Note: the PDK is modified. The flow below ran on ASAP7 with modified .lib files, in which the cells' delays, pin capacitances and power were randomly rescaled. The results are therefore not those of the original ASAP7. The other PDK files (.lef, .gds, wire RC) are unchanged.

### src/rtl/rv_lsu_pkg.sv
`default_nettype none
// ============================================================================
// Module   : rv_lsu_pkg
// Brief    : Shared types and encodings for the RV32I load/store unit.
// Revision : 1.0 - initial release
// ============================================================================
package rv_lsu_pkg;

    // Handshake FSM states
    typedef enum logic [1:0] {
        ST_IDLE = 2'd0,
        ST_REQ  = 2'd1,
        ST_WAIT = 2'd2,
        ST_RESP = 2'd3
    } lsu_state_t;

    // Access size encodings carried in funct3[1:0]
    localparam logic [1:0] LSU_B = 2'd0;
    localparam logic [1:0] LSU_H = 2'd1;
    localparam logic [1:0] LSU_W = 2'd2;
    localparam logic [1:0] LSU_D = 2'd3;

    // funct3 field positions
    localparam int F3_SIZE_LO = 0;
    localparam int F3_SIZE_HI = 1;
    localparam int F3_UNS     = 2;

endpackage
`default_nettype wire

### src/rtl/rv_lsu_align.sv
`default_nettype none
// ============================================================================
// Module   : rv_lsu_align
// Brief    : Combinational lane alignment: byte enables, store shift,
//            load shift/extension and misalign/illegal-size detection.
// Revision : 1.0 - initial release
// ============================================================================
module rv_lsu_align
    import rv_lsu_pkg::*;
#(
    parameter  int DATA_WIDTH = 32,
    localparam int NB         = DATA_WIDTH / 8,
    localparam int OFFW       = $clog2(NB)
) (
    input  logic [2:0]            funct3_i,
    input  logic [OFFW-1:0]       off_i,
    input  logic [DATA_WIDTH-1:0] wdata_i,
    input  logic [DATA_WIDTH-1:0] rdata_i,
    output logic [NB-1:0]         be_o,
    output logic [DATA_WIDTH-1:0] wdata_o,
    output logic [DATA_WIDTH-1:0] rdata_o,
    output logic                  misaligned_o,
    output logic                  illegal_o
);

    logic [1:0]            w_size;
    logic                  w_uns;
    logic [7:0]            w_be_base;
    logic [OFFW-1:0]       w_off_mask;
    logic [OFFW+2:0]       w_shamt;
    logic [DATA_WIDTH-1:0] w_sh;

    assign w_size  = funct3_i[F3_SIZE_HI:F3_SIZE_LO];
    assign w_uns   = funct3_i[F3_UNS];
    assign w_shamt = {off_i, 3'b000};

    // Per-size base lane mask and the offset bits that must be zero
    always_comb begin
        w_be_base  = 8'h01;
        w_off_mask = '0;
        case (w_size)
            LSU_B:   begin w_be_base = 8'h01; w_off_mask = '0;         end
            LSU_H:   begin w_be_base = 8'h03; w_off_mask = OFFW'(1);   end
            LSU_W:   begin w_be_base = 8'h0F; w_off_mask = OFFW'(3);   end
            default: begin w_be_base = 8'hFF; w_off_mask = OFFW'(7);   end
        endcase
    end

    assign be_o         = NB'(w_be_base) << off_i;
    assign wdata_o      = wdata_i << w_shamt;
    assign misaligned_o = |(off_i & w_off_mask);
    // A doubleword cannot be carried on a 32-bit bus
    assign illegal_o    = (w_size == LSU_D) && (DATA_WIDTH < 64);
    assign w_sh         = rdata_i >> w_shamt;

    // Extend the shifted load data from the top bit of the accessed size
    always_comb begin
        rdata_o = w_sh;
        case (w_size)
            LSU_B: begin
                if (w_uns) rdata_o = DATA_WIDTH'(w_sh[7:0]);
                else       rdata_o = DATA_WIDTH'($signed(w_sh[7:0]));
            end
            LSU_H: begin
                if (w_uns) rdata_o = DATA_WIDTH'(w_sh[15:0]);
                else       rdata_o = DATA_WIDTH'($signed(w_sh[15:0]));
            end
            LSU_W: begin
                // On a 32-bit bus the casts are identities: full width, no extension
                if (w_uns) rdata_o = DATA_WIDTH'(w_sh[31:0]);
                else       rdata_o = DATA_WIDTH'($signed(w_sh[31:0]));
            end
            default: rdata_o = w_sh;
        endcase
    end

endmodule
`default_nettype wire

### src/rtl/rv_lsu_handshake.sv
`default_nettype none
// ============================================================================
// Module   : rv_lsu_handshake
// Brief    : Load/store unit bridging the RV32I core to a variable-latency
//            data memory over a req/gnt/rvalid handshake, with timeout.
// Revision : 1.0 - initial release
// ============================================================================
module rv_lsu_handshake
    import rv_lsu_pkg::*;
#(
    parameter  int DATA_WIDTH     = 32,
    parameter  int ADDR_WIDTH     = 32,
    parameter  int TIMEOUT_CYCLES = 255,
    localparam int NB             = DATA_WIDTH / 8,
    localparam int OFFW           = $clog2(NB)
) (
    input  logic                  clk,
    input  logic                  rst,
    input  logic                  req_valid_i,
    input  logic                  req_we_i,
    input  logic [2:0]            req_funct3_i,
    input  logic [ADDR_WIDTH-1:0] req_addr_i,
    input  logic [DATA_WIDTH-1:0] req_wdata_i,
    output logic                  busy_o,
    output logic                  rsp_valid_o,
    output logic [DATA_WIDTH-1:0] rsp_rdata_o,
    output logic                  rsp_err_o,
    output logic                  DMEM_req_o,
    output logic                  DMEM_we_o,
    output logic [ADDR_WIDTH-1:0] DMEM_addr_o,
    output logic [DATA_WIDTH-1:0] DMEM_wr_data_o,
    output logic [NB-1:0]         DMEM_wr_byte_en_o,
    input  logic                  DMEM_gnt_i,
    input  logic                  DMEM_rvalid_i,
    input  logic [DATA_WIDTH-1:0] DMEM_rd_data_i,
    input  logic                  DMEM_err_i
);

    // Counter only has to reach TIMEOUT_CYCLES-1
    localparam int CNT_W = (TIMEOUT_CYCLES > 1) ? $clog2(TIMEOUT_CYCLES) : 1;
    localparam logic [CNT_W-1:0] TO_LAST = CNT_W'((TIMEOUT_CYCLES > 0) ? TIMEOUT_CYCLES - 1 : 0);

    lsu_state_t            state_q, state_d;
    logic                  we_q, we_d;
    logic [2:0]            funct3_q, funct3_d;
    logic [ADDR_WIDTH-1:0] addr_q, addr_d;
    logic [DATA_WIDTH-1:0] wdata_q, wdata_d;
    logic [CNT_W-1:0]      cnt_q, cnt_d;
    logic [DATA_WIDTH-1:0] rdata_q, rdata_d;
    logic                  err_q, err_d;

    logic                  w_idle;
    logic                  w_in_req;
    logic                  w_timeout;
    logic [2:0]            w_al_funct3;
    logic [OFFW-1:0]       w_al_off;
    logic [NB-1:0]         w_be;
    logic [DATA_WIDTH-1:0] w_st_data;
    logic [DATA_WIDTH-1:0] w_ld_data;
    logic                  w_misaligned;
    logic                  w_illegal;

    assign w_idle   = (state_q == ST_IDLE);
    assign w_in_req = (state_q == ST_REQ);

    // In IDLE the aligner classifies the incoming request; afterwards it
    // works on the captured copy so DMEM outputs stay stable.
    assign w_al_funct3 = w_idle ? req_funct3_i : funct3_q;
    assign w_al_off    = w_idle ? req_addr_i[OFFW-1:0] : addr_q[OFFW-1:0];

    rv_lsu_align #(
        .DATA_WIDTH (DATA_WIDTH)
    ) u_align (
        .funct3_i     (w_al_funct3),
        .off_i        (w_al_off),
        .wdata_i      (wdata_q),
        .rdata_i      (DMEM_rd_data_i),
        .be_o         (w_be),
        .wdata_o      (w_st_data),
        .rdata_o      (w_ld_data),
        .misaligned_o (w_misaligned),
        .illegal_o    (w_illegal)
    );

    assign w_timeout = (TIMEOUT_CYCLES != 0) && (cnt_q == TO_LAST);

    // Next-state, capture, timeout and response-data logic
    always_comb begin
        state_d  = state_q;
        we_d     = we_q;
        funct3_d = funct3_q;
        addr_d   = addr_q;
        wdata_d  = wdata_q;
        cnt_d    = cnt_q;
        rdata_d  = '0;
        err_d    = 1'b0;
        case (state_q)
            ST_IDLE: begin
                if (req_valid_i) begin
                    we_d     = req_we_i;
                    funct3_d = req_funct3_i;
                    addr_d   = req_addr_i;
                    wdata_d  = req_wdata_i;
                    if (w_misaligned || w_illegal) begin
                        state_d = ST_RESP;
                        err_d   = 1'b1;
                    end else begin
                        state_d = ST_REQ;
                        cnt_d   = '0;
                    end
                end
            end
            ST_REQ: begin
                cnt_d = cnt_q + CNT_W'(1);
                if (w_timeout) begin
                    state_d = ST_RESP;
                    err_d   = 1'b1;
                end else if (DMEM_gnt_i) begin
                    state_d = ST_WAIT;
                end
            end
            ST_WAIT: begin
                cnt_d = cnt_q + CNT_W'(1);
                // Completion wins over a timeout expiring in the same cycle
                if (DMEM_rvalid_i) begin
                    state_d = ST_RESP;
                    err_d   = DMEM_err_i;
                    if (!DMEM_err_i && !we_q) rdata_d = w_ld_data;
                end else if (w_timeout) begin
                    state_d = ST_RESP;
                    err_d   = 1'b1;
                end
            end
            default: begin
                state_d = ST_IDLE;
            end
        endcase
    end

    // State and capture registers with synchronous reset
    always_ff @(posedge clk) begin
        if (rst) begin
            state_q  <= ST_IDLE;
            we_q     <= 1'b0;
            funct3_q <= '0;
            addr_q   <= '0;
            wdata_q  <= '0;
            cnt_q    <= '0;
            rdata_q  <= '0;
            err_q    <= 1'b0;
        end else begin
            state_q  <= state_d;
            we_q     <= we_d;
            funct3_q <= funct3_d;
            addr_q   <= addr_d;
            wdata_q  <= wdata_d;
            cnt_q    <= cnt_d;
            rdata_q  <= rdata_d;
            err_q    <= err_d;
        end
    end

    assign busy_o            = !w_idle;
    assign rsp_valid_o       = (state_q == ST_RESP);
    assign rsp_rdata_o       = rdata_q;
    assign rsp_err_o         = err_q;
    assign DMEM_req_o        = w_in_req;
    assign DMEM_we_o         = w_in_req && we_q;
    assign DMEM_addr_o       = w_in_req ? {addr_q[ADDR_WIDTH-1:OFFW], {OFFW{1'b0}}} : '0;
    assign DMEM_wr_data_o    = (w_in_req && we_q) ? w_st_data : '0;
    assign DMEM_wr_byte_en_o = w_in_req ? (we_q ? w_be : '1) : '0;

endmodule
`default_nettype wire

### config.mk
export PLATFORM = asap7
export DESIGN_NAME = rv_lsu_handshake
export DESIGN_NICKNAME = d
export VERILOG_FILES = /design/src/rtl/rv_lsu_pkg.sv /design/src/rtl/rv_lsu_align.sv /design/src/rtl/rv_lsu_handshake.sv
export SDC_FILE = /design/constraint.sdc
export NUM_CORES = 1
export LEC_CHECK = 0
export CORE_MARGIN = 0.75
export CORE_UTILIZATION = 58
export CORNER = TC
export DETAILED_ROUTE_END_ITERATION = 8
export DONT_BUFFER_PORTS = 1
export PLACE_DENSITY = 0.79
export RECOVER_POWER = 100
export SYNTH_ARGS = -nofsm -noshare
export SYNTH_HDL_FRONTEND = slang
export SYNTH_SLANG_ARGS = --single-unit
export TC_NLDM_LIB_FILES = /design/modified/asap7sc7p5t_AO_RVT_TT_nldm_211120.lib /design/modified/asap7sc7p5t_INVBUF_RVT_TT_nldm_220122.lib /design/modified/asap7sc7p5t_OA_RVT_TT_nldm_211120.lib /design/modified/asap7sc7p5t_SIMPLE_RVT_TT_nldm_211120.lib /design/modified/asap7sc7p5t_SEQ_RVT_TT_nldm_220123.lib
### constraint.sdc
# times in ps, capacitances in fF
create_clock -name clk -period 390 [get_ports clk]
set_input_delay 117 -clock clk [delete_from_list [all_inputs] [get_ports clk]]
set_output_delay 117 -clock clk [all_outputs]
set_load 0.5 [all_outputs]
### asap7_excerpts/config.mk
# From asap7/config.mk (excerpt)
# A value set with ?= is a default, which the design's own settings replace.
export DONT_USE_CELLS          = *x1p*_ASAP7* *xp*_ASAP7*
export DONT_USE_CELLS          += SDF* ICG*
export PLACE_DENSITY ?= 0.60
export MIN_ROUTING_LAYER       ?= M2
export MIN_CLK_ROUTING_LAYER   ?= M4
export MAX_ROUTING_LAYER       ?= M7
### asap7_excerpts/tech.lef
# From asap7/lef/asap7_tech_1x_201209.lef (excerpt)
LAYER M2
  TYPE ROUTING ;
  DIRECTION HORIZONTAL ;
  WIDTH 0.018 ;
  PITCH 0.045 0.036 ;
END M2
LAYER M3
  TYPE ROUTING ;
  DIRECTION VERTICAL ;
  PITCH 0.036 ;
  WIDTH 0.018 ;
END M3
LAYER M4
  TYPE ROUTING ;
  DIRECTION HORIZONTAL ;
  PITCH 0.048 ;
  WIDTH 0.024 ;
END M4
LAYER M5
  TYPE ROUTING ;
  DIRECTION VERTICAL ;
  PITCH 0.048 ;
  WIDTH 0.024 ;
END M5
LAYER M6
  TYPE ROUTING ;
  DIRECTION HORIZONTAL ;
  PITCH 0.064 ;
  WIDTH 0.032 ;
END M6
LAYER M7
  TYPE ROUTING ;
  DIRECTION VERTICAL ;
  PITCH 0.064 ;
  WIDTH 0.032 ;
  TYPE ROUTING ;
  DIRECTION VERTICAL ;
END M7
# From asap7/lef/asap7sc7p5t_28_R_1x_220121a.lef (excerpt)
SITE asap7sc7p5t
  CLASS CORE ;
  SIZE 0.054 BY 0.270 ;
END asap7sc7p5t
### asap7_excerpts/setRC.tcl
# From asap7/setRC.tcl (excerpt)
# Resistance in kohm and capacitance in fF, per um of wire. Final timing uses extracted values instead.
set_layer_rc -layer M2 -resistance 4.62311E-02 -capacitance 1.84542E-01
set_layer_rc -layer M3 -resistance 3.63251E-02 -capacitance 1.53955E-01
set_layer_rc -layer M4 -resistance 2.03083E-02 -capacitance 1.89434E-01
set_layer_rc -layer M5 -resistance 1.93005E-02 -capacitance 1.71593E-01
set_layer_rc -layer M6 -resistance 1.18619E-02 -capacitance 1.76146E-01
set_layer_rc -layer M7 -resistance 1.25311E-02 -capacitance 1.47030E-01
set_wire_rc -signal -resistance 3.23151E-02 -capacitance 1.73323E-01
set_wire_rc -clock -resistance 5.13971E-02 -capacitance 1.44549E-01
### asap7_excerpts/modified/cells.lib
/* modified .lib (not the original values) */
/* An excerpt, not the whole library; the values are the modified ones that the flow read. Cells:
   for some kinds of gate, the type with the most instances after synthesis (run 1). It also covers
   part of the worst setup path after layout (run 1). Delay tables are given for some arcs of that
   path, cut to the rows and columns near its slews and loads. Of an arc's conditions, only those
   that set its delay on the path are kept. Further tables are examples, with their first few index
   points only. Units and nominal conditions, the same in each file, are given once. Everything else
   is left out. */
/* /design/modified/asap7sc7p5t_AO_RVT_TT_nldm_211120.lib (modified) */
library (asap7sc7p5t_AO_RVT_TT_nldm_211120) {
  delay_model : table_lookup;
  capacitive_load_unit (1,ff);
  leakage_power_unit : "1pW";
  time_unit : "1ps";
  voltage_unit : "1V";
  nom_voltage : 0.7;
  lu_table_template (delay_template_7x7_x1) {
    variable_1 : input_net_transition;
    variable_2 : total_output_net_capacitance;
  }
  cell (AO21x1_ASAP7_75t_R) {
    area : 0.08748;
    leakage_power () {
      value : 178.36;
    }
    pin (Y) {
      direction : output;
      function : "(A1 * A2) + (B)";
    }
    pin (A1) {
      direction : input;
      capacitance : 0.594947;
    }
    pin (A2) {
      direction : input;
      capacitance : 0.609921;
    }
    pin (B) {
      direction : input;
      capacitance : 0.610689;
    }
  }
  cell (AO32x1_ASAP7_75t_R) {
    area : 0.11664;
    pin (Y) {
      direction : output;
      function : "(A1 * A2 * A3) + (B1 * B2)";
      timing () {
        related_pin : "B2";
        timing_sense : positive_unate;
        timing_type : combinational;
        when : "(A1 * A2 * !A3 * B1)";
        cell_fall (delay_template_7x7_x1) {
          index_1 ("5, 10, 20");
          index_2 ("0.72, 1.44, 2.88");
          values ( \
            "22.9131, 25.691, 30.2551", \
            "24.0925, 26.8443, 31.4402", \
            "26.5783, 29.3392, 33.9362" \
          );
        }
      }
    }
    pin (A1) {
      direction : input;
      capacitance : 0.537567;
    }
    pin (A2) {
      direction : input;
      capacitance : 0.446053;
    }
    pin (A3) {
      direction : input;
      capacitance : 0.4979;
    }
    pin (B1) {
      direction : input;
      capacitance : 0.474065;
    }
    pin (B2) {
      direction : input;
      capacitance : 0.429212;
    }
  }
}
/* /design/modified/asap7sc7p5t_INVBUF_RVT_TT_nldm_220122.lib (modified) */
library (asap7sc7p5t_INVBUF_RVT_TT_nldm_211120) {
  lu_table_template (delay_template_7x7_x1) {
    variable_1 : input_net_transition;
    variable_2 : total_output_net_capacitance;
  }
  power_lut_template (power_template_7x7_x1) {
    variable_1 : input_transition_time;
    variable_2 : total_output_net_capacitance;
  }
  cell (BUFx2_ASAP7_75t_R) {
    area : 0.0729;
    leakage_power () {
      value : 270.123;
    }
    pin (Y) {
      direction : output;
      function : "A";
      internal_power () {
        related_pin : "A";
        rise_power (power_template_7x7_x1) {
          index_1 ("5, 10");
          index_2 ("1.44, 2.88");
          values ( \
            "0.189434, 0.198493", \
            "0.185461, 0.193768" \
          );
        }
      }
    }
    pin (A) {
      direction : input;
      capacitance : 0.705248;
    }
  }
  cell (BUFx3_ASAP7_75t_R) {
    area : 0.08748;
    pin (Y) {
      direction : output;
      function : "A";
      timing () {
        related_pin : "A";
        timing_sense : positive_unate;
        timing_type : combinational;
        cell_rise (delay_template_7x7_x1) {
          index_1 ("10, 20, 40");
          index_2 ("1.44, 2.88, 5.76, 11.52");
          values ( \
            "10.2648, 11.7019, 14.2331, 18.964", \
            "12.2396, 13.6624, 16.1766, 20.8567", \
            "15.3763, 16.8414, 19.3977, 24.1368" \
          );
        }
      }
    }
    pin (A) {
      direction : input;
      capacitance : 0.831059;
    }
  }
  cell (INVx1_ASAP7_75t_R) {
    area : 0.04374;
    leakage_power () {
      value : 52.6936;
    }
    pin (Y) {
      direction : output;
      function : "!A";
      timing () {
        related_pin : "A";
        timing_sense : negative_unate;
        timing_type : combinational;
        cell_rise (delay_template_7x7_x1) {
          index_1 ("5, 10");
          index_2 ("0.72, 1.44, 2.88");
          values ( \
            "6.63086, 9.4476, 14.9525", \
            "8.35139, 11.1513, 16.6204" \
          );
        }
      }
    }
    pin (A) {
      direction : input;
      capacitance : 0.781109;
    }
  }
}
/* /design/modified/asap7sc7p5t_OA_RVT_TT_nldm_211120.lib (modified) */
library (asap7sc7p5t_OA_RVT_TT_nldm_211120) {
  lu_table_template (delay_template_7x7_x1) {
    variable_1 : input_net_transition;
    variable_2 : total_output_net_capacitance;
  }
  power_lut_template (power_template_7x7_x1) {
    variable_1 : input_transition_time;
    variable_2 : total_output_net_capacitance;
  }
  cell (OA211x2_ASAP7_75t_R) {
    area : 0.11664;
    leakage_power () {
      value : 183.797;
    }
    pin (Y) {
      direction : output;
      function : "(A1 * B * C) + (A2 * B * C)";
      timing () {
        related_pin : "A1";
        timing_sense : positive_unate;
        timing_type : combinational;
        cell_rise (delay_template_7x7_x1) {
          index_1 ("5, 10");
          index_2 ("1.44, 2.88, 5.76");
          values ( \
            "18.4949, 21.4383, 26.3526", \
            "19.4855, 22.4326, 27.341" \
          );
        }
      }
      internal_power () {
        related_pin : "C";
        when : "(!A1 * A2 * B)";
        rise_power (power_template_7x7_x1) {
          index_1 ("5, 10, 20");
          index_2 ("1.44, 2.88");
          values ( \
            "0.160557, 0.165831", \
            "0.158875, 0.164268", \
            "0.157678, 0.162657" \
          );
        }
      }
    }
    pin (A1) {
      direction : input;
      capacitance : 0.453926;
    }
    pin (A2) {
      direction : input;
      capacitance : 0.480724;
    }
    pin (B) {
      direction : input;
      capacitance : 0.366245;
    }
    pin (C) {
      direction : input;
      capacitance : 0.376142;
    }
  }
}
/* /design/modified/asap7sc7p5t_SIMPLE_RVT_TT_nldm_211120.lib (modified) */
library (asap7sc7p5t_SIMPLE_RVT_TT_nldm_211120) {
  lu_table_template (delay_template_7x7_x1) {
    variable_1 : input_net_transition;
    variable_2 : total_output_net_capacitance;
  }
  cell (AND2x2_ASAP7_75t_R) {
    area : 0.08748;
    pin (Y) {
      direction : output;
      function : "(A * B)";
      timing () {
        related_pin : "B";
        timing_sense : positive_unate;
        timing_type : combinational;
        cell_fall (delay_template_7x7_x1) {
          index_1 ("10, 20");
          index_2 ("1.44, 2.88");
          values ( \
            "15.9374, 18.3333", \
            "18.7668, 21.1472" \
          );
        }
      }
    }
    pin (A) {
      direction : input;
      capacitance : 0.526825;
    }
    pin (B) {
      direction : input;
      capacitance : 0.573691;
    }
  }
  cell (AND3x1_ASAP7_75t_R) {
    area : 0.08748;
    leakage_power () {
      value : 136.026;
    }
    pin (Y) {
      direction : output;
      function : "(A * B * C)";
    }
    pin (A) {
      direction : input;
      capacitance : 0.642833;
    }
    pin (B) {
      direction : input;
      capacitance : 0.602786;
    }
    pin (C) {
      direction : input;
      capacitance : 0.601996;
    }
  }
  cell (NAND2x1_ASAP7_75t_R) {
    area : 0.08748;
    leakage_power () {
      value : 157.837;
    }
    pin (Y) {
      direction : output;
      function : "(!A) + (!B)";
    }
    pin (A) {
      direction : input;
      capacitance : 1.19812;
    }
    pin (B) {
      direction : input;
      capacitance : 1.1983;
    }
  }
  cell (NAND2x2_ASAP7_75t_R) {
    area : 0.1458;
    pin (Y) {
      direction : output;
      function : "(!A) + (!B)";
      timing () {
        related_pin : "A";
        timing_sense : negative_unate;
        timing_type : combinational;
        cell_fall (delay_template_7x7_x1) {
          index_1 ("5, 10, 20");
          index_2 ("1.44, 2.88");
          values ( \
            "8.26091, 10.6087", \
            "9.72252, 12.0956", \
            "11.6816, 14.4681" \
          );
        }
      }
    }
    pin (A) {
      direction : input;
      capacitance : 2.32568;
    }
    pin (B) {
      direction : input;
      capacitance : 2.46782;
    }
  }
  cell (NOR2x1_ASAP7_75t_R) {
    area : 0.08748;
    leakage_power () {
      value : 165.767;
    }
    pin (Y) {
      direction : output;
      function : "(!A * !B)";
      timing () {
        related_pin : "A";
        timing_sense : negative_unate;
        timing_type : combinational;
        cell_rise (delay_template_7x7_x1) {
          index_1 ("5, 10");
          index_2 ("0.72, 1.44, 2.88");
          values ( \
            "6.36236, 8.28569, 12.0747", \
            "7.39311, 9.33163, 13.1403" \
          );
        }
      }
    }
    pin (A) {
      direction : input;
      capacitance : 0.86117;
    }
    pin (B) {
      direction : input;
      capacitance : 0.874775;
    }
  }
  cell (OR2x2_ASAP7_75t_R) {
    area : 0.08748;
    leakage_power () {
      value : 157.695;
    }
    pin (Y) {
      direction : output;
      function : "(A) + (B)";
      timing () {
        related_pin : "A";
        timing_sense : positive_unate;
        timing_type : combinational;
        cell_rise (delay_template_7x7_x1) {
          index_1 ("5, 10");
          index_2 ("1.44, 2.88, 5.76");
          values ( \
            "12.1486, 14.3638, 18.3265", \
            "13.3069, 15.5326, 19.4971" \
          );
        }
      }
    }
    pin (A) {
      direction : input;
      capacitance : 0.602993;
    }
    pin (B) {
      direction : input;
      capacitance : 0.619709;
    }
  }
  cell (TIELOx1_ASAP7_75t_R) {
    area : 0.04374;
    leakage_power () {
      value : 1.73837;
    }
    pin (L) {
      direction : output;
      function : "0";
    }
  }
}
/* /design/modified/asap7sc7p5t_SEQ_RVT_TT_nldm_220123.lib (modified) */
library (asap7sc7p5t_SEQ_RVT_TT_nldm_220123) {
  lu_table_template (delay_template_7x7) {
    variable_1 : input_net_transition;
    variable_2 : total_output_net_capacitance;
  }
  power_lut_template (passive_power_template_7x1) {
    variable_1 : input_transition_time;
  }
  cell (DFFHQNx1_ASAP7_75t_R) {
    area : 0.2916;
    leakage_power () {
      value : 379.066;
    }
    pin (QN) {
      direction : output;
      function : "IQN";
      timing () {
        related_pin : "CLK";
        timing_sense : non_unate;
        timing_type : rising_edge;
        cell_fall (delay_template_7x7) {
          index_1 ("20, 40");
          index_2 ("5.76, 11.52");
          values ( \
            "86.314, 109.63", \
            "92.6758, 116.009" \
          );
        }
      }
    }
    pin (CLK) {
      direction : input;
      capacitance : 0.455747;
      internal_power () {
        when : "(!D * !QN)";
        fall_power (passive_power_template_7x1) {
          index_1 ("5, 10, 20");
          values ( \
            "0.401686, 0.399284, 0.395154" \
          );
        }
      }
    }
    pin (D) {
      direction : input;
      capacitance : 0.536469;
    }
    ff (IQN,IQNN) {
      clocked_on : "CLK";
      next_state : "!D";
    }
  }
}
(results with the modified .lib)
; ---- The excerpt's cells in the synthesized netlist (run 1)
[synth_cell_usage]
columns = cell, n, area_um2
row1 = BUFx2, 129, 9.404
row2 = DFFHQNx1, 111, 32.368
row3 = NAND2x1, 85, 7.436
row4 = OA211x2, 80, 9.331
row5 = AND3x1, 73, 6.386
row6 = INVx1, 63, 2.756
row7 = NOR2x1, 42, 3.674
row8 = AND2x2, 35, 3.062
row9 = AO21x1, 26, 2.274
row10 = OR2x2, 18, 1.575
row11 = AO32x1, 12, 1.400
row12 = BUFx3, 5, 0.437
row13 = NAND2x2, 3, 0.437
row14 = TIELOx1, 1, 0.044
row15 = other types (19), 117, 13.720
row16 = all cells, 800, 94.303

; ---- Slew, load and delay along the final worst setup path (run 1)
; With extracted wires. A load is pins plus wire; the timer also models wire resistance, so a delay can differ from the table's value at that load.
[layout_path_start]
path_kind = reg2out
launch_clock_arrival_ps = 41.7
[layout_arcs]
columns = cell, arc, edges, wire_delay_in_ps, input_transition_ps, load_cap_fF, arc_delay_ps, out_arrival_ps
row1 = DFFHQNx1, CLK to QN, rise to fall, 0.0, 20.8, 6.46, 88.9, 130.6
row2 = NAND2x2, A to Y, fall to rise, 1.3, 67.6, 2.84, 35.0, 166.9
row3 = BUFx3, A to Y, rise to rise, 0.4, 36.0, 3.51, 16.6, 183.8
row4 = NAND2x2, A to Y, rise to fall, 0.5, 9.6, 1.67, 9.9, 194.2
row5 = BUFx6f, A to Y, fall to fall, 0.1, 9.9, 11.32, 13.1, 207.5
row6 = BUFx6f, A to Y, fall to fall, 1.5, 12.6, 3.57, 11.3, 220.3
row7 = AND2x4, B to Y, fall to fall, 0.3, 5.6, 4.12, 14.9, 235.5
row8 = AO32x1, B2 to Y, fall to fall, 0.8, 10.1, 1.25, 26.1, 262.4
row9 = AND2x2, B to Y, fall to fall, 0.2, 12.4, 0.63, 15.2, 277.9
[layout_capture]
arrival_ps = 277.9
t_required_ps = 273.0
path_slack_ps = -4.9

(results with the modified .lib)
==> results of run 1 <==
layer usage:
metal | wire length, um | vias up
M1 | - | 2491
M2 | 679 | 3436
M3 | 974 | 533
M4 | 255 | 160
M5 | 167 | 4
M6 | 0 | 0
M7 | 0 | -
critical path, cell delays in order, from the launching register on:
cell and delay [ps]:
DFFHQNx1 89, NAND2x2 35, BUFx3 17, NAND2x2 10, BUFx6f 13, BUFx6f 11
AND2x4 15, AO32x1 26, AND2x2 15
per-stage QoR:
| step | area (sq um) | util (%) |
|---|---|---|
| 4_1_cts | 93.6 | 57.9 |
| 6_report | 94.1 | 58.2 |
| 3_5_place_dp | 89.2 | 55.1 |
| 3_3_place_gp | 89.2 | 55.1 |
| 5_1_grt | 94.1 | 58.2 |
| 2_1_floorplan | 94.4 | - |
registers in the layout, indices dropped and copies added, names as in the netlist:
| signal | flops |
|---|---|
| cnt_q | 8 |
| wdata_q | 32 |
| addr_q | 32 |
| funct3_q | 3 |
| rsp_err_o | 1 |
| state_q | 2 |
| we_q | 1 |
| rsp_rdata_o | 32 |
logic make-up (layout without fill, tap and decap cells):
kind of cell,after synthesis,in the layout,synth area share [%]
buf+inv,202,124,14.0
compound gates,208,208,25.4
other cells,1,2,0.0464
flops,111,111,34.3
simple gates,278,279,26.2
path summary, 6_finish.rpt:
kind | cells after the start | slack (ps) | end | start
max | 8 | -5 | DMEM_wr_data_o[16] | addr_q[0]
min | 2 | 70 | cnt_q[7] | cnt_q[7]
max reg2reg | 8 | 91 | addr_q[8] | state_q[0]
min reg2reg | 2 | 70 | cnt_q[7] | cnt_q[7]
layout by cell type (no fill, tap or decap), types with 11 or more instances in the layout:
| master | Yosys | layout |
|---|---|---|
| AND2x2 | 35 | 33 |
| AOI21x1 | 11 | 11 |
| OA211x2 | 80 | 80 |
| AO21x1 | 26 | 26 |
| INVx1 | 63 | 62 |
| DFFHQNx1 | 111 | 111 |
| AO32x1 | 12 | 12 |
| BUFx3 | 5 | 28 |
| NAND2x1 | 85 | 81 |
| OR2x2 | 18 | 18 |
| OR3x1 | 13 | 13 |
| OA21x2 | 47 | 47 |
| NOR2x1 | 42 | 41 |
| AND3x1 | 73 | 73 |
area by class of cell:
class	count	area [sq um]	share of cell area (%)
flip-flops and latches	111	32.4	34.4
tie cells	2	0.0875	0.0929
repair buffers	41	4.42	4.69
inverters	65	3.02	3.21
clock buffers	12	1.53	1.63
multi-input cells	487	49.2	52.3
clock inverters	4	0.583	0.619
well taps	94	2.74	2.91
repair inverters	2	0.175	0.186
what timing repair did:
item	4_1_cts	5_1_grt
pin swaps	4	7
setup endpoints to repair	33	27
gates cloned	6	0
gates resized for setup	13	9
setup buffers	13	2
report_power, final:
| part | internal, uW | leakage, uW | switching [uW] |
|---|---|---|---|
| sequential | 314 | 0.0409 | 66.2 |
| clock | 85.2 | 0.00441 | 119 |
| combinational | 359 | 0.0720 | 463 |
| total | 758 | 0.117 | 648 |
==> results by stage, run 1 <==
Placement:
- The worst setup timing slack at the placement stage is 4.06 ps.
- The number of placed instances, taps included is 781.
- The HPWL after detailed placement is 1.51 mm.
- In this run the tool buffered the top-level ports with 0 buffer cells.
- Routability-driven placement finished with a final weighted congestion of 0.573.

CTS:
- For the worst-skew pair, the clock arrives at the later sink with an insertion delay of 42 ps.
- Clock-pin slew was measured on the worst setup and hold paths at 21 ps.
- The clock tree from TritonCTS is built.
- The H-tree was split into 3 levels.
- Clock tree synthesis selected as its root buffer the cell BUFx4.
- The clock sink total is 111.
- The deepest clock path buffer count is 2.
- The total clock buffers created by CTS is 9.
- Buffers inserted to repair hold after CTS numbered 0.

GRT:
- The M3 demand-to-capacity share in global routing is 23.6%.
- The global-route wire length before repair is 3.17 mm.
- After global routing the overflow that remains totals 0.
- Entering global routing, the biggest net connects 82 pins.
- The number of global-route vias before repair is 6166.
- For this run, global-route usage on M2 was measured as 23.5%.
- Across every metal layer, demand over resource in global routing totals 12.1%.
- M3 is the most crowded layer.
- Global routing consumed, on the M4 layer, 5.93% of the routing resources.

Pwr:
- The worst supply voltage drop on vdd is 4070 uV.
- Summed over all cells, the static leakage comes to 0.117 uW.
- Dividing total power by cell area gives a power density of 14900 mW/mm^2.
- After layout, the design draws a total of 1410 uW.

Final layout:
- The number of antenna repair diodes is 0.
- For this run, the number of standard cells in the final layout without fillers is 818.
- The post-synthesis to final-layout area growth is -0.170%.
- The filler cell count in the final layout is 829.
- In the final layout, the share of cells above drive strength 1 is 35.6%.
- In the final design database the tool counted 825 nets.

Timing:
- In this run the tightest slew margin relative to its limit is 44.6%.
- Setup violations remaining at the end of the flow were counted as 11.
- The total count of hold-check failures in the final report came to 0.
- The highest clock rate is 2530 MHz.
- The post-route worst setup slack is -4.90 ps.
- Final hold analysis gives a worst-case slack of 70.3 ps.
- The clock arrives with 3.40 ps of skew.
- Summed over all failing endpoints, the final setup total negative slack is -25.3 ps.
- The final critical-path share of the clock period is 101%.
- Setup repair after global routing could not meet its margin everywhere.
- The routed design could run at a clock period as short as 395 ps.
- The transition time of the tightest slew-check pin is 177 ps.
- The final number of max-transition violations is 0.

Floorplanning:
- For this configuration, the core starts out at a cell density of 58.3%.
- The count of standard-cell rows is 47.
- The die span in y is 14.3 um.
- In this run the horizontal extent of the chip is 14.3 um.
- The core region is 162 sq um.
- The die covers 203 sq um.
- The I/O pin count is 211.

Routing:
- Before antenna repair, the detailed router went through 5 iterations.
- The DRC violation count after routing is 0.
- Wires add up to 2.08 mm.
- After detailed routing, the average wire length per cell comes to 2.54 um.
- The routed layout has 6624 vias.
- The iteration-0 DRC count of the detailed router is 130.
- The count of nets left with antenna violations once routing finished came out at 0.
- The detailed-route vias per instance is 8.10.

Logic synthesis:
- The register bit total from synthesis is 111.
- In the post-synthesis netlist, the biggest area contributors are DFFHQNx1 (34%), BUFx2 (10%), OA211x2 (9.9%).
- The cell area after synthesis is 94.3 sq um.
- Among all cell types in the netlist, the one instantiated most often is BUFx2.
- Of the synthesized area, sequential elements account for 34.3%.
- By count the netlist is led by BUFx2 (129), DFFHQNx1 (111), NAND2x1 (85).
- The most used flip-flop cell after synthesis is DFFHQNx1.
- Synthesis handed over a netlist of 800 instances.
- In the synthesized netlist the async set-or-reset flop fraction comes to 0%.
- The portion of synthesized cell area occupied by the leading cell type is 34.3%.
- The number of synthesis warnings is 1.
- Synthesis instantiated 33 different standard cells from the library.
- Dividing the synthesized area by the synthesized cell count gives 0.118 sq um.
- Of all cell types, the one taking the most synthesized area is DFFHQNx1.

Setup path:
- The critical path start-end classification is reg -> out.
- The data arrival at the endpoint of the critical path is 278 ps.
- The element type at the critical path end is an output port.
- The largest fanout of any net on the critical path is 6.
- The startpoint class of the critical path is a register.
- At the worst endpoint, the required time is 273 ps.

Job:
- The tool flagged a number of max-cap violations equal to 0.

Status:
- The final reports fail on negative setup slack.
- The flow ran to the end, but the final reports show violations.

Hold path:
- The tightest min-delay check is of the reg -> reg type.
Note: power is estimated with default switching activity, not from simulation.
==> inputs of run 2 (changes only) <==
- CAP_MARGIN: not set -> 10
- CORE_UTILIZATION: 58 -> 55
- PLACE_DENSITY: 0.79 -> 0.76
- SETUP_SLACK_MARGIN: not set -> 20.0
(results with the modified .lib)
==> results by stage, run 2 (same netlist as run 1, synthesis figures left out) <==
Status:
- The flow ran to the end, but the final reports show violations.
- The checks that failed: negative setup slack.

Placement:
- The detailed-placement wirelength estimate is 1.58 mm (+4.1%).
- The global placement routability congestion was 0.584 (+1.9%).
- The cell area reported after detailed placement is 89.6 sq um (+0.42%).
- The port buffer count came to 0 (unchanged).

Floorplanning:
- The effective utilization at floorplan is 55.7% (-2.6 points).
- The area of the die was 213 sq um (+4.9%).
- The I/O pin count was 211 (unchanged).
- The x dimension of the die is 14.6 um (+2.4%).
- The die span in y is 14.6 um (+2.4%).
- The floorplan core area came to 169 sq um (+4.7%).
- The count of standard-cell rows is 48 (+2.1%).

Routing:
- The routed length on M2 is 689 um (+1.5%).
- The DRC violation count after routing is 0 (unchanged).
- The routed length on M3 is 1.01 mm (+3.3%).
- The overall via count from detail_route is 6716 (+1.4%).
- The aggregate routed wire length came to 2.17 mm (+4.7%).
- The remaining antenna violation count after routing is 0 (unchanged).
- The average wire per standard cell is 2.63 um (+3.7%).
- The routed length on M4 was 291 um (+14%).
- The detailed-route vias per instance is 8.13 (+0.41%).
- The detailed-router iteration count before antenna repair is 4 (-1).
- The iteration-0 DRC count of the detailed router is 152 (+17%).

Setup path:
- The critical path required time is 273 ps (about the same).
- The worst setup path is captured at an output port.
- The largest fanout of any net on the critical path is 7 (+1).
- The worst setup path is launched from a register.
- The data arrival at the endpoint of the critical path is 277 ps (about the same).
- The setup path with the least slack is of type reg -> out.

Timing:
- Setup repair after global routing could not meet its margin everywhere.
- The transition time of the tightest slew-check pin is 116 ps (-61.2 ps).
- The final critical path time including I/O delays and setup is 394 ps (-1.17 ps).
- The headroom to the max-slew limit is 63.7% (+19 points).
- The final number of max-transition violations is 0 (unchanged).
- The post-route clock skew is 3.23 ps (-0.171 ps).
- The total count of hold-check failures in the final report is 0 (unchanged).
- The final critical-path share of the clock period is 101% (-0.30 points).
- The post-route worst setup slack was -3.73 ps (+1.17 ps).
- The final number of setup-violating endpoints is 9 (-2).
- The worst hold slack was 72.6 ps (+2.33 ps).
- The highest clock rate was 2540 MHz (+0.30%).

CTS:
- The deepest clock path buffer count was 2 (unchanged).
- TritonCTS built the clock tree.
- The clock-pin slew on the worst setup and hold paths is 20 ps (about the same).
- The tree is rooted in a BUFx4.
- The total clock buffers created by CTS was 9 (unchanged).
- The H-tree depth is 3 (unchanged).
- The clock insertion delay at the later pin of the skew report was 41 ps (about the same).
- The clock sink total is 111 (unchanged).

Pwr:
- The total chip power is 1450 uW (+3.1%).
- The power per cell area came to 15100 mW/mm^2 (+0.81%).
- The reported leakage power was 0.123 uW (+4.6%).
- The worst supply voltage drop on vdd was 4340 uV (+6.9%).

Final layout:
- The top cell types in the final layout, fill and taps aside, are DFFHQNx1 (110), NAND2x1 (81), OA211x2 (80).
- The area of combinational cells with multiple inputs came to 50.4 sq um (+2.3%).
- Leaving out fill and tap cells, the most frequent cell in the layout is DFFHQNx1.
- The number of antenna repair diodes was 0 (unchanged).
- The filler cell count in the final layout was 872 (+5.2%).
- The layout cell share with drive strength beyond 1 was 38.2% (+2.6 points).
- The final-stage net count was 831 (+0.73%).
- The post-synthesis to final-layout area growth is 2.06%.
- The area used by sequential logic in the layout is 32.4 sq um (about the same).
- The post-route standard cell area excluding fillers is 96.2 sq um (+2.2%).

GRT:
- The final global-route overflow total was 0 (unchanged).
- The global-route usage over all layers is 12.2% (+0.021 points).
- The number of global-route vias before repair is 6181 (+0.24%).
- The largest net degree at the start of global routing is 81 (-1.2%).
- The global-route wire length before repair is 3.25 mm (+2.6%).

Job:
- The max-capacitance violation count is 0 (unchanged).

Hold path:
- The type of the tightest min-delay check is reg -> reg.
## run 2: changes by cell type in the layout (fill, tap and decap cells not counted), sizes merged
cell	previous run	this run
CKINVDC	1	0
BUF	53	60
## run 2: power breakdown
group	total, uW	switching (uW)	internal, uW	leakage, uW
Sequential	384	70.4	314	0.0410
Combinational	877	480	398	0.0781
Clock	188	117	70.8	0.00361
Total	1450	667	783	0.123
## run 2: worst paths after layout
kind | from | end | slack, ps | depth (start not counted)
min reg2reg | cnt_q[7] | cnt_q[7] | 73 | 2
max | state_q[1] | DMEM_wr_data_o[17] | -4 | 10
min | cnt_q[7] | cnt_q[7] | 73 | 2
max reg2reg | state_q[0] | rsp_rdata_o[30] | 95 | 11
## run 2: layout make-up
type | instances | area share, %
Timing Repair Buffer | 47 | 5.94
Sequential cell | 111 | 33.6
Tie cell | 2 | 0.0909
Multi-Input combinational cell | 487 | 52.3
Timing Repair inverter | 2 | 0.182
Inverter | 65 | 3.15
Clock buffer | 13 | 1.44
Clock inverter | 3 | 0.303
Tap cell | 96 | 2.91
## run 2: critical path: stages, from the launching register on
cell and delay [ps]:
DFFHQNx1 68, AND2x6 29, INVx11 10, NAND2x2 18, BUFx3 16, NAND2x2 9, BUFx6f 13, BUFx6f 11
AND2x4 15, AO32x1 25, AND2x2 15
## run 2: what timing repair did
action | in CTS | in global routing
setup buffers | 14 | 4
gates resized for setup | 38 | 9
pin swaps | 9 | 7
cloned | 7 | 0
hold buffers | 0 | 0
endpoints found under the setup margin | 35 | 35
## run 2: metal layers
metal | up-vias | GRT usage [%] | part of all wire, %
M1 | 2503 | - | -
M2 | 3496 | 23.2 | 32
M3 | 549 | 23.9 | 46
M4 | 162 | 6.38 | 13
M5 | 4 | 6.41 | 8.6
M6 | 2 | 0 | 0
M7 | - | 0 | 0.046
## run 2: stage by stage
stage / setup TNS [ps] / utilization (%) / instances / setup slack, ps
floorplan: 0 / - / 801 / 22.3
global placement: 0 / 52.9 / 785 / 17.4
detailed placement: 0 / 52.9 / 785 / 15.8
CTS: 0 / 56.3 / 822 / 0.377
global route: -163 / 56.8 / 826 / -13.2
finish: -24.5 / 56.8 / 826 / -3.73
==> inputs of run 3 (changes only) <==
- SETUP_SLACK_MARGIN: 20.0 -> 50.0
(results with the modified .lib)
==> results by stage, run 3 (same netlist as run 1, synthesis figures left out) <==
Routing:
- The overall via count from detail_route is 6549 (-2.5%).
- The detailed-route vias per instance came to 7.95 (-2.2%).
- The average wire per standard cell is 2.54 um (-3.6%).
- The iteration-0 DRC count of the detailed router is 250 (+64%).
- The detailed-router iteration count before antenna repair is 4 (unchanged).
- The aggregate routed wire length came to 2.09 mm (-3.8%).
- The DRC violation count after routing is 0 (unchanged).
- The remaining antenna violation count after routing was 0 (unchanged).

Pwr:
- The power per cell area came to 15100 mW/mm^2 (about the same).
- The total chip power is 1440 uW (-0.55%).
- The worst supply voltage drop on vdd came to 5580 uV (+28%).
- The reported leakage power is 0.123 uW (-0.19%).

Timing:
- The final number of max-transition violations is 0 (unchanged).
- The final number of setup-violating endpoints is 1 (-8).
- The final critical path time including I/O delays and setup is 390 ps (-3.38 ps).
- The transition time of the tightest slew-check pin was 152 ps (+35.6 ps).
- Setup repair after global routing could not meet its margin everywhere.
- The final critical-path share of the clock period is 100% (-0.87 points).
- The total count of hold-check failures in the final report is 0 (unchanged).
- The headroom to the max-slew limit came to 52.6% (-11 points).
- The highest clock rate is 2560 MHz (+0.87%).
- The post-route clock skew is 3.57 ps (+0.340 ps).
- The post-route worst setup slack is -0.351 ps (+3.38 ps).

CTS:
- The count of hold-fix buffers inserted at cts is 0 (unchanged).
- TritonCTS built the clock tree.
- The clock-pin slew on the worst setup and hold paths is 20 ps (about the same).
- The H-tree depth was 3 (unchanged).
- The tree is rooted in a BUFx4.
- The clock insertion delay at the later pin of the skew report is 42 ps (about the same).
- The total clock buffers created by CTS is 9 (unchanged).
- The deepest clock path buffer count came to 2 (unchanged).
- The clock sink total is 111 (unchanged).

Final layout:
- The leading cell type in the layout, fill and taps excluded is DFFHQNx1.
- In the layout the commonest cells are DFFHQNx1 (110), OA211x2 (80), NAND2x1 (78).
- The post-route standard cell area excluding fillers was 95.7 sq um (-0.58%).
- The final-stage net count is 829 (-0.24%).
- The number of antenna repair diodes was 0 (unchanged).
- The layout cell share with drive strength beyond 1 is 37.4% (-0.86 points).
- The post-synthesis to final-layout area growth is 1.47%.

GRT:
- The global-route wire length before repair is 3.08 mm (-5.2%).
- The final global-route overflow total is 0 (unchanged).
- The global-route usage over all layers was 11.4% (-0.70 points).
- The largest net degree at the start of global routing was 81 (unchanged).
- The number of global-route vias before repair was 6054 (-2.1%).

Floorplanning:
- The floorplan core area is 169 sq um (unchanged).
- The I/O pin count came to 211 (unchanged).
- The effective utilization at floorplan was 55.7% (unchanged).
- The x dimension of the die is 14.6 um (unchanged).
- The die span in y was 14.6 um (unchanged).
- The count of standard-cell rows came to 48 (unchanged).
- The area of the die is 213 sq um (unchanged).

Hold path:
- In this run the worst hold path is classified as reg -> reg.

Setup path:
- The element type at the critical path end is an output port.
- The largest fanout of any net on the critical path was 22 (+15).
- The worst setup path is launched from a register.
- The critical path required time is 273 ps (about the same).
- The data arrival at the endpoint of the critical path is 273 ps (-3 ps).
- The worst setup path is of the reg -> out kind.

Placement:
- The port buffer count is 0 (unchanged).
- The global placement routability congestion came to 0.581 (-0.36%).
- The cell area reported after detailed placement came to 89.9 sq um (+0.34%).
- The detailed-placement wirelength estimate is 1.56 mm (-0.79%).
- The worst setup timing slack at the placement stage is 24.8 ps (+8.92 ps).

Status:
- The flow ran to the end, but the final reports show violations.
- The final reports fail on negative setup slack.

Job:
- The max-capacitance violation count is 0 (unchanged).
-- run 3: stage by stage --
stage | TNS, ps | cells | util [%] | hold slack (ps)
after floorplan | 0 | 801 | - | 67.0
after global placement | 0 | 788 | 53.1 | 70.2
after detailed placement | 0 | 788 | 53.1 | 70.1
after CTS | 0 | 813 | 55.2 | 71.0
after global routing | -52.1 | 824 | 56.5 | 73.5
final | -0.351 | 824 | 56.5 | 70.6
-- run 3: layout make-up --
class | instances | area (sq um)
inverters | 65 | 3.16
clock buffers | 15 | 1.92
clock inverters | 1 | 0.0729
repair buffers | 46 | 5.28
fillers | 887 | 73.7
flip-flops and latches | 111 | 32.4
well taps | 96 | 2.80
multi-input cells | 488 | 50.0
tie cells | 2 | 0.0875
-- run 3: where the power goes --
group	internal (uW)	leakage, uW	switching (uW)
Sequential	315	0.0410	66.5
Clock	101	0.00504	110
Combinational	381	0.0765	467
Total	797	0.123	644
-- run 3: metal layers --
| layer | GRT usage (%) | share of wire, % | wire (um) |
|---|---|---|---|
| M2 | 21.2 | 32 | 666 |
| M3 | 22.5 | 47 | 976 |
| M4 | 6.68 | 13 | 279 |
| M5 | 6.09 | 8.0 | 168 |
| M6 | 0 | 0 | 0 |
| M7 | 0 | 0 | 0 |
-- run 3: worst max-delay path: stages, from the launching register on --
cell	delay, ps
DFFHQNx2	73
AND2x6	27
INVx8	10
NAND2x2	14
NAND2x2	20
BUFx10	18
NAND2x1	14
AO32x1	27
AND2x2	15
-- run 3: path summary, 6_finish.rpt --
path	cells past startpoint	from	to	slack [ps]
worst min-delay path	2	cnt_q[7]	cnt_q[7]	71
worst min register to register	2	cnt_q[7]	cnt_q[7]	71
worst max register to register	11	state_q[1]	rsp_rdata_o[30]	94
worst max-delay path	8	state_q[1]	DMEM_wr_data_o[18]	-0.4
-- run 3: what timing repair did --
item	CTS	global route
setup buffers	9	9
pin swaps	5	20
gates resized for setup	19	17
gates cloned	0	2
endpoints found under the setup margin	66	63
hold endpoints to repair	0	0
